===== config.mk =====
export PLATFORM = asap7
export DESIGN_NAME = seg7_scan_driver
export DESIGN_NICKNAME = d
export VERILOG_FILES = /design/src/rtl/seg7_scan_driver.sv
export SDC_FILE = /design/constraint.sdc
export NUM_CORES = 1
export LEC_CHECK = 0
export ABC_AREA = 1
export ABC_CLOCK_PERIOD_IN_PS = 283
export BUFFER_PORTS_ARGS = -buffer_cell BUFx2_ASAP7_75t_R
export CAP_MARGIN = 20
export CORE_MARGIN = 1
export CORE_UTILIZATION = 31
export CORNER = TC
export CTS_CLUSTER_DIAMETER = 15
export CTS_CLUSTER_SIZE = 8
export DETAILED_ROUTE_END_ITERATION = 10
export MAX_ROUTING_LAYER = M5
export PLACE_DENSITY = 0.57
export SYNTH_ARGS = -nofsm -noshare
export SYNTH_HDL_FRONTEND = slang
export SYNTH_SLANG_ARGS = --single-unit

===== constraint.sdc =====
# times in ps, capacitances in fF
create_clock -name clk -period 283 [get_ports clk]
set_clock_uncertainty 15 [all_clocks]
set_input_delay 14.15 -clock clk [delete_from_list [all_inputs] [get_ports clk]]
set_output_delay 14.15 -clock clk [all_outputs]
set_load 1 [all_outputs]

===== src/rtl/seg7_scan_driver.sv =====
// rtl/seg7_scan_driver.sv - 4-digit multiplexed 7-segment scan driver
// Double-buffered hex display with blanking gaps, leading-zero blanking and per-digit dp.
module seg7_scan_driver #(
  parameter int ON_CYCLES    = 50_000,
  parameter int BLANK_CYCLES = 500
) (
  input  logic        clk,
  input  logic        rst,
  input  logic        load,
  input  logic [15:0] value,
  input  logic [3:0]  dp_in,
  input  logic        lz_suppress,
  output logic [6:0]  seg_n,
  output logic        dp_n,
  output logic [3:0]  an_n,
  output logic        frame_done
);

  localparam int MAXC = (ON_CYCLES > BLANK_CYCLES) ? ON_CYCLES : BLANK_CYCLES;
  localparam int CW   = (MAXC > 1) ? $clog2(MAXC) : 1;
  localparam logic [CW-1:0] ON_LAST    = CW'(ON_CYCLES - 1);
  localparam logic [CW-1:0] BLANK_LAST = CW'(BLANK_CYCLES - 1);

  typedef enum logic {
    S_BLANK = 1'b0,
    S_ON    = 1'b1
  } state_t;

  state_t      state_q, state_d;
  logic [CW-1:0] cnt_q, cnt_d;
  logic [1:0]  digit_q, digit_d;
  logic [19:0] shadow_q, shadow_d;
  logic [19:0] disp_q, disp_d;
  logic        pending_q, pending_d;
  logic [6:0]  seg_q, seg_d;
  logic        dp_q, dp_d;
  logic [3:0]  an_q, an_d;
  logic        fd_q, fd_d;

  logic        boundary;
  logic [15:0] upper;
  logic [3:0]  dp_bits;
  logic        cur_dp;
  logic        suppressed;
  logic [3:0]  an_sel;

  function automatic logic [6:0] hex_decode(input logic [3:0] nib);
    logic [6:0] pat;
    case (nib)
      4'h0: pat = 7'h3F;
      4'h1: pat = 7'h06;
      4'h2: pat = 7'h5B;
      4'h3: pat = 7'h4F;
      4'h4: pat = 7'h66;
      4'h5: pat = 7'h6D;
      4'h6: pat = 7'h7D;
      4'h7: pat = 7'h07;
      4'h8: pat = 7'h7F;
      4'h9: pat = 7'h6F;
      4'hA: pat = 7'h77;
      4'hB: pat = 7'h7C;
      4'hC: pat = 7'h39;
      4'hD: pat = 7'h5E;
      4'hE: pat = 7'h79;
      default: pat = 7'h71;
    endcase
    return pat;
  endfunction

  always_comb begin
    state_d   = state_q;
    cnt_d     = cnt_q + 1'b1;
    digit_d   = digit_q;
    shadow_d  = shadow_q;
    disp_d    = disp_q;
    pending_d = pending_q;
    boundary  = 1'b0;

    case (state_q)
      S_BLANK: begin
        if (cnt_q == BLANK_LAST) begin
          state_d = S_ON;
          cnt_d   = '0;
        end
      end
      default: begin
        if (cnt_q == ON_LAST) begin
          state_d  = S_BLANK;
          cnt_d    = '0;
          digit_d  = digit_q + 2'd1;
          boundary = (digit_q == 2'd3);
        end
      end
    endcase

    if (load) begin
      shadow_d  = {dp_in, value};
      pending_d = 1'b1;
    end
    // A load landing on the boundary edge itself goes straight to the display.
    if (boundary) begin
      if (load) begin
        disp_d = {dp_in, value};
      end else if (pending_q) begin
        disp_d = shadow_q;
      end
      pending_d = 1'b0;
    end

    upper      = disp_q[15:0] >> {digit_q, 2'b00};
    dp_bits    = disp_q[19:16];
    cur_dp     = dp_bits[digit_q];
    suppressed = lz_suppress && (digit_q != 2'd0) && (upper == 16'h0000);
    an_sel     = ~(4'b0001 << digit_q);

    seg_d = 7'h7F;
    dp_d  = 1'b1;
    an_d  = 4'hF;
    fd_d  = boundary;
    if (state_q == S_ON) begin
      if (!suppressed) begin
        an_d  = an_sel;
        seg_d = ~hex_decode(upper[3:0]);
        dp_d  = ~cur_dp;
      end else if (cur_dp) begin
        an_d = an_sel;
        dp_d = 1'b0;
      end
    end
  end

  always_ff @(posedge clk) begin
    if (!rst) begin
      state_q   <= S_BLANK;
      cnt_q     <= '0;
      digit_q   <= 2'd0;
      shadow_q  <= 20'h0;
      disp_q    <= 20'h0;
      pending_q <= 1'b0;
      seg_q     <= 7'h7F;
      dp_q      <= 1'b1;
      an_q      <= 4'hF;
      fd_q      <= 1'b0;
    end else begin
      state_q   <= state_d;
      cnt_q     <= cnt_d;
      digit_q   <= digit_d;
      shadow_q  <= shadow_d;
      disp_q    <= disp_d;
      pending_q <= pending_d;
      seg_q     <= seg_d;
      dp_q      <= dp_d;
      an_q      <= an_d;
      fd_q      <= fd_d;
    end
  end

  assign seg_n      = seg_q;
  assign dp_n       = dp_q;
  assign an_n       = an_q;
  assign frame_done = fd_q;

endmodule


==> results of run 1 <==
-- worst min-delay path by stage --
stage	from	endpoint	slack [ps]	cells past startpoint
after floorplan	value[10]	shadow_q[10]$_SDFFE_PN0P_	21	3
after detailed placement	rst	cnt_q[1]$_SDFF_PN0_	33	2
final	value[9]	shadow_q[9]$_SDFFE_PN0P_	4	6
after CTS	dp_in[3]	shadow_q[19]$_SDFFE_PN0P_	0.5	6
after global routing	value[8]	shadow_q[8]$_SDFFE_PN0P_	0.8	6
after global placement	rst	cnt_q[1]$_SDFF_PN0_	34	2
-- worst min-delay path: stages --
cell and delay [ps]:
BUFx2 15, BUFx2 17, BUFx2 17, NAND2x1 8, OA21x2 18, NOR2x1 8
-- area by class of cell --
cell class                 instances  area (sq um)  area share [%]
clock buffer                      13          1.75            2.29
tap                              102          2.97            3.90
timing repair buffer             143          12.1            15.9
inverter                          85          3.91            5.12
multi-input combinational        311          34.0            44.6
clock inverter                     3         0.219           0.287
sequential                        73          21.3            27.9
-- sequential cells by signal (all words and copies together), names as in the netlist --
signal,flops
disp_q,20
shadow_q,20
cnt_q,16
seg_n,7
an_n,4
digit_q,2
dp_n,1
frame_done,1
pending_q,1
state_q,1
-- cell usage after synthesis (all sizes together) --
cell type	count	area (sq um)
XOR2	6	0.962
OR5	1	0.117
AOI21	32	3.73
AND2	7	0.612
NOR3	8	1.28
AND3	10	0.875
AND5	1	0.117
NAND3	27	4.33
AOI22	1	0.146
OAI21	36	4.20
OR4	3	0.306
AND4	5	0.510
BUF	21	2.01
NOR2	65	5.86
AO21	11	0.977
OAI22	3	0.437
NAND2	63	5.80
AO22	1	0.131
AOI211	2	0.350
INV	85	3.81
OR3	3	0.262
OA21	26	2.65
DFFHQN	73	21.3
-- what timing repair did --
item	CTS	global route
endpoints found under the setup margin	17	40
setup buffers	9	1
gates cloned	1	0
endpoints found under the hold margin	49	2
hold buffers	44	2
pin swaps	7	10
gates resized for setup	9	6
-- logic make-up after synthesis --
group | count (synthesis) | synth area share (%)
AOI/OAI and AO/OA | 112 | 20.8
xor gates and xnor gates | 6 | 1.58
DFF | 73 | 35.0
and+or+nand+nor | 193 | 33.0
buffers and inverters | 106 | 9.57
-- power by group through the flow --
stage	clock, mW	sequential [mW]	combinational, mW
after floorplan	0	0.324	0.0399
after global placement	0	0.324	0.0504
after detailed placement	0	0.324	0.0506
after CTS	0.239	0.311	0.0615
after global routing	0.250	0.311	0.0651
final	0.234	0.311	0.0615
-- per-layer routing --
metal  up-vias  wire, microns  track usage, %  part of all wire, %
M1        1822              -               -                    -
M7           -              0               -                    0
M3          79            457            9.33                   44
M5           0             30            1.98                  2.9
M2        2144            511            13.1                   49
M6           0              0               -                    0
M4          22             35            1.30                  3.4
-- through the flow --
step | TNS, ps | area, sq um
2_1_floorplan | -17.2 | 60.9
3_3_place_gp | -52.0 | 69.4
3_5_place_dp | -92.2 | 69.4
4_1_cts | -0.554 | 75.8
5_1_grt | -83.5 | 76.3
6_report | -1.81 | 76.3
==> impl_metrics.tcl, run 1 <==
set metrics [dict create \
    cts-buffers-inserted 9 \
    cp.depth 9 \
    p_sw_mw 0.148 \
    clock_sinks 73 \
    r2r_cells 9 \
    ant_nets 0 \
    dp.final_hpwl_microns 777 \
    wire_per_inst_microns 1.42 \
    slowest_delay_ps 65 \
    hold_ws_ps 3.77 \
    rsz0062_at_grt "yes" \
    dp.cells 658 \
    rr_startpoint "digit_q[0]$_SDFFE_PN0P_" \
    diodes 0 \
    crit_chain "BUFx6f, BUFx4f, NAND2x1, AO21x1, NAND2x2, BUFx3, AND4x1, NOR2x1, NAND2x1" \
    track_usage_pct 6.80 \
    min_path_type "in -> reg" \
    drv_cap 0 \
    die_height_microns 16.0 \
    stdcell_count 730 \
    required_ps 320 \
    final_util_pct 39.7 \
    critPathTopFamily "simple AND/OR/NAND/NOR gates" \
    crit_fanout 8 \
    wirelength_mm 1.03 \
    setup_viol 1 \
    slowest_stage "DFFHQNx1" \
    yosysUniqueCellTypes 31 \
    syn_nets 514 \
    insertion_delay_ps 63 \
    final_hold_viol_count 0 \
    drc 0 \
    grt_pass1_vias 4049 \
    vias 4067 \
    setup_ws_ps -1.81 \
    place.gp.congestion 0.548 \
    synth_cells 490 \
    synth.avg_cell_area_sq_um 0.124 \
    rows 51 \
    layout-drive-gt1-share_pct 35.4 \
    r2r_slack_ps -2 \
    worst_path_most_repeated_cell "NAND2x1" \
    cts_tree "built" \
    num_io_pins 37 \
    worstSetupPathType "reg -> reg" \
    clk_pin_slew_worst_paths_ps 24 \
    outcome "finished with violations" \
    leakagePower_nw 75.6 \
    seqPwrFrac_pct 51.3 \
    routed_via_density 5.57 \
    endpoint "seg_n[5]$_SDFF_PP1_" \
    mostFrequentLayoutCells "83 x BUFx2, 76 x INVx1, 73 x DFFHQNx1, 60 x NOR2x1, 54 x NAND2x1" \
    die_area_sq_um 256 \
    cts-root-buf "BUFx4" \
    grt_pass1_wl_mm 1.80 \
    grt_max_degree 53 \
    cts_htree_levels 3 \
    filler_cell_count 977 \
    gr-total-overflow 0 \
    cp-end-kind "register" \
    mostFrequentLayoutCell "BUFx2" \
    worstPathArrival_ps 322 \
    peakVddDrop_uv 3160 \
    switching_share_pct 24.4 \
    startpoint_type "register" \
    io_buffers 36 \
    cellPowerDensity_nw_per_um2 7950 \
    dr.first_iter.drc_count 72 \
    worstMarginPinSlew_ps 218 \
    fin_crit_sh_pct 101 \
    pwr-share-clk_pct 38.6 \
    p_comb_share_pct 10.1 \
    fmax_ghz 3.51 \
    crit_start "digit_q[0]$_SDFFE_PN0P_" \
    worstReg2RegEnd "seg_n[5]$_SDFF_PP1_" \
    p_int_mw 0.458 \
    clock_path_buffers 2 \
    post-place-ws_ps -11.8 \
    violations "setup timing" \
    core_area_sq_um 192 \
    max_slew_margin_pct 31.7 \
    netlist_area_sq_um 60.8 \
    yosysWarnings 1 \
    syn_to_final_growth_pct 25.5 \
    drt-pass1-iter-count 3 \
    finalPower_mw 0.607 \
    min_period_ps 285 \
    ys_seq_area_share_pct 35.0 \
    yosys_register_bits 73 \
    final_max_slew_viol_count 0 \
    cp_num_buf_inv 3 \
    start_util_pct 31.7 \
    nets 647 \
    die_x_microns 16.0 \
]
Power figures use the tool's default switching activity.
==> run 2, diff against run 1 <==
Settings changed: CORE_UTILIZATION 31 to 40, PLACE_DENSITY 0.57 to 0.67.
==> run 2 against run 1 <==
Effect of this change:
- the flow still finishes with violations (setup timing)
- clock-buffer cell count up 1
- fmax shrank 1.6%
- core utilization is 13 points higher
- sequential share of layout area decreased by 0.77 points
- total power rose by 13%
- wire length grew 1.8%
- worst hold slack worse by 1.5 ps
- setup slack got worse by 4.6 ps
- clock power grew 31%
- cell area rose by 2.8%
- combinational power is 5.5% higher
- critical path type unchanged
- critical endpoint is now disp_q[0]$_SDFFE_PN0P_
- largest cell class unchanged
- highest routed layer unchanged
==> impl_metrics.tcl, run 2 (synthesis gave the netlist of run 1 again) <==
set metrics [dict create \
    r2r_slack_ps -6 \
    track_usage_pct 8.37 \
    crit_chain "NOR2x2, NAND2x2, NOR2x1, INVx1, NOR2x1, NAND3x1, BUFx3, BUFx12f, OAI21x1, AOI21x1" \
    rr_startpoint "cnt_q[0]$_SDFF_PN0_" \
    drt-pass1-iter-count 3 \
    grt_pass1_wl_mm 1.77 \
    post-place-ws_ps -11.5 \
    mostFrequentLayoutCells "86 x BUFx2, 80 x INVx1, 73 x DFFHQNx1, 61 x NOR2x1, 55 x NAND2x1" \
    outcome "finished with violations" \
    wire_per_inst_microns 1.45 \
    finalSetupTns_ps -70.0 \
    syn_to_final_growth_pct 29.1 \
    multi_input_area_sq_um 34.8 \
    ant_nets 0 \
    die_height_microns 14.3 \
    cts-buffers-inserted 9 \
    gr-total-overflow 0 \
    min_path_cells 6 \
    drc 0 \
    min_period_ps 289 \
    grt_pass1_vias 4094 \
    final_hold_viol_count 0 \
    worstPathArrival_ps 322 \
    filler_cell_count 751 \
    setup_ws_ps -6.39 \
    slowest_delay_ps 65 \
    p_sw_mw 0.157 \
    final_max_slew_viol_count 0 \
    nets 657 \
    worstMarginPinSlew_ps 167 \
    clock_sinks 73 \
    start_util_pct 40.8 \
    worst_path_most_repeated_cell "NOR2x1" \
    routed_via_density 5.82 \
    io_buffers 36 \
    cts-root-buf "BUFx4" \
    core_area_sq_um 149 \
    worstReg2RegEnd "disp_q[0]$_SDFFE_PN0P_" \
    switching_share_pct 23.1 \
    violations "setup timing" \
    worstSetupPathType "reg -> reg" \
    rsz0062_at_grt "yes" \
    reg_top3 "disp_q: 20 flops, shadow_q: 20 flops, cnt_q: 16 flops" \
    required_ps 316 \
    num_io_pins 37 \
    startpoint_type "register" \
    regArea_sq_um 21.3 \
    clock_path_buffers 2 \
    cellPowerDensity_nw_per_um2 8710 \
    r2r_cells 10 \
    die_x_microns 14.3 \
    pwr-share-clk_pct 44.9 \
    die_area_sq_um 205 \
    grt_max_degree 53 \
    final_util_pct 52.7 \
    fmax_ghz 3.46 \
    fin_crit_sh_pct 102 \
    cts_htree_levels 3 \
    dr.first_iter.drc_count 80 \
    leakagePower_nw 79.5 \
    clk_pin_slew_worst_paths_ps 27 \
    peakVddDrop_uv 3690 \
    p_comb_share_pct 9.5 \
    insertion_delay_ps 64 \
    drv_cap 0 \
    diodes 0 \
    cp-end-kind "register" \
    seqPwrFrac_pct 45.6 \
    p_int_mw 0.525 \
    dp.final_hpwl_microns 750 \
    finalPower_mw 0.683 \
    mostFrequentLayoutCell "BUFx2" \
    whs_endpoint "shadow_q[6]$_SDFFE_PN0P_" \
    setup_viol 24 \
    min_path_type "in -> reg" \
    min_from "value[6]" \
    wirelength_mm 1.05 \
    max_slew_margin_pct 47.7 \
    rows 45 \
    critPathTopFamily "simple AND/OR/NAND/NOR gates" \
    crit_fanout 6 \
    cp_num_buf_inv 3 \
    slowest_stage "DFFHQNx1" \
    vias 4236 \
    place.gp.congestion 0.552 \
    layout-drive-gt1-share_pct 36.5 \
    cts_tree "built" \
]
run 2: how the worst max path moves through the flow:
stage,startpoint,end,slack [ps],depth (start not counted)
finish,cnt_q[0]$_SDFF_PN0_,disp_q[0]$_SDFFE_PN0P_,-6,10
global route,cnt_q[0]$_SDFF_PN0_,disp_q[7]$_SDFFE_PN0P_,-17,10
CTS,digit_q[0]$_SDFFE_PN0P_,seg_n[1]$_SDFF_PP1_,-5,9
detailed placement,cnt_q[1]$_SDFF_PN0_,digit_q[1]$_SDFFE_PN0P_,-11,9
global placement,cnt_q[1]$_SDFF_PN0_,digit_q[1]$_SDFFE_PN0P_,-8,9
floorplan,digit_q[0]$_SDFFE_PN0P_,seg_n[1]$_SDFF_PP1_,-5,9
run 2: final cells by class:
type | count | share of cell area, %
Multi-Input combinational cell | 311 | 44.4
Sequential cell | 73 | 27.1
Timing Repair Buffer | 153 | 16.7
Inverter | 85 | 4.89
Tap cell | 90 | 3.35
Clock buffer | 14 | 3.25
Clock inverter | 2 | 0.242
run 2: worst min-delay path: stages:
cell and delay, ps:
BUFx2 15, BUFx2 17, BUFx2 17, NAND2x1 8, OA21x2 18, NOR2x1 9
run 2: metrics by stage:
| step | cells | hold WS [ps] | cell area [sq um] |
|---|---|---|---|
| after global placement | 644 | 34.0 | 68.8 |
| after CTS | 715 | 0.740 | 75.9 |
| after global routing | 728 | 1.21 | 78.4 |
| after floorplan | 490 | 21.2 | 60.9 |
| after detailed placement | 644 | 33.3 | 68.8 |
| final | 728 | 2.23 | 78.4 |
run 2: layer usage:
layer  part of all wire [%]  up-vias  routed length [microns]  GRT usage [%]
M7                        0        -                        0              -
M6                        0        0                        0              -
M5                      2.5        0                       26           2.33
M4                      4.5       21                       47           1.38
M3                       48      129                      506           12.2
M2                       45     2249                      472           15.4
M1                        -     1837                        -              -
run 2: timing repair:
action	in CTS	in global routing
endpoints found under the setup margin	37	41
hold endpoints to repair	49	0
setup buffers	5	9
pin swaps	5	5
hold buffers	50	0
resized for setup	3	20
cloned	0	4
run 2: power groups by stage:
stage / registers [mW] / logic [mW] / clock network, mW
after global placement: 0.324 / 0.0496 / 0
final: 0.311 / 0.0649 / 0.306
after detailed placement: 0.324 / 0.0500 / 0
after floorplan: 0.324 / 0.0399 / 0
after global routing: 0.312 / 0.0682 / 0.319
after CTS: 0.311 / 0.0623 / 0.309
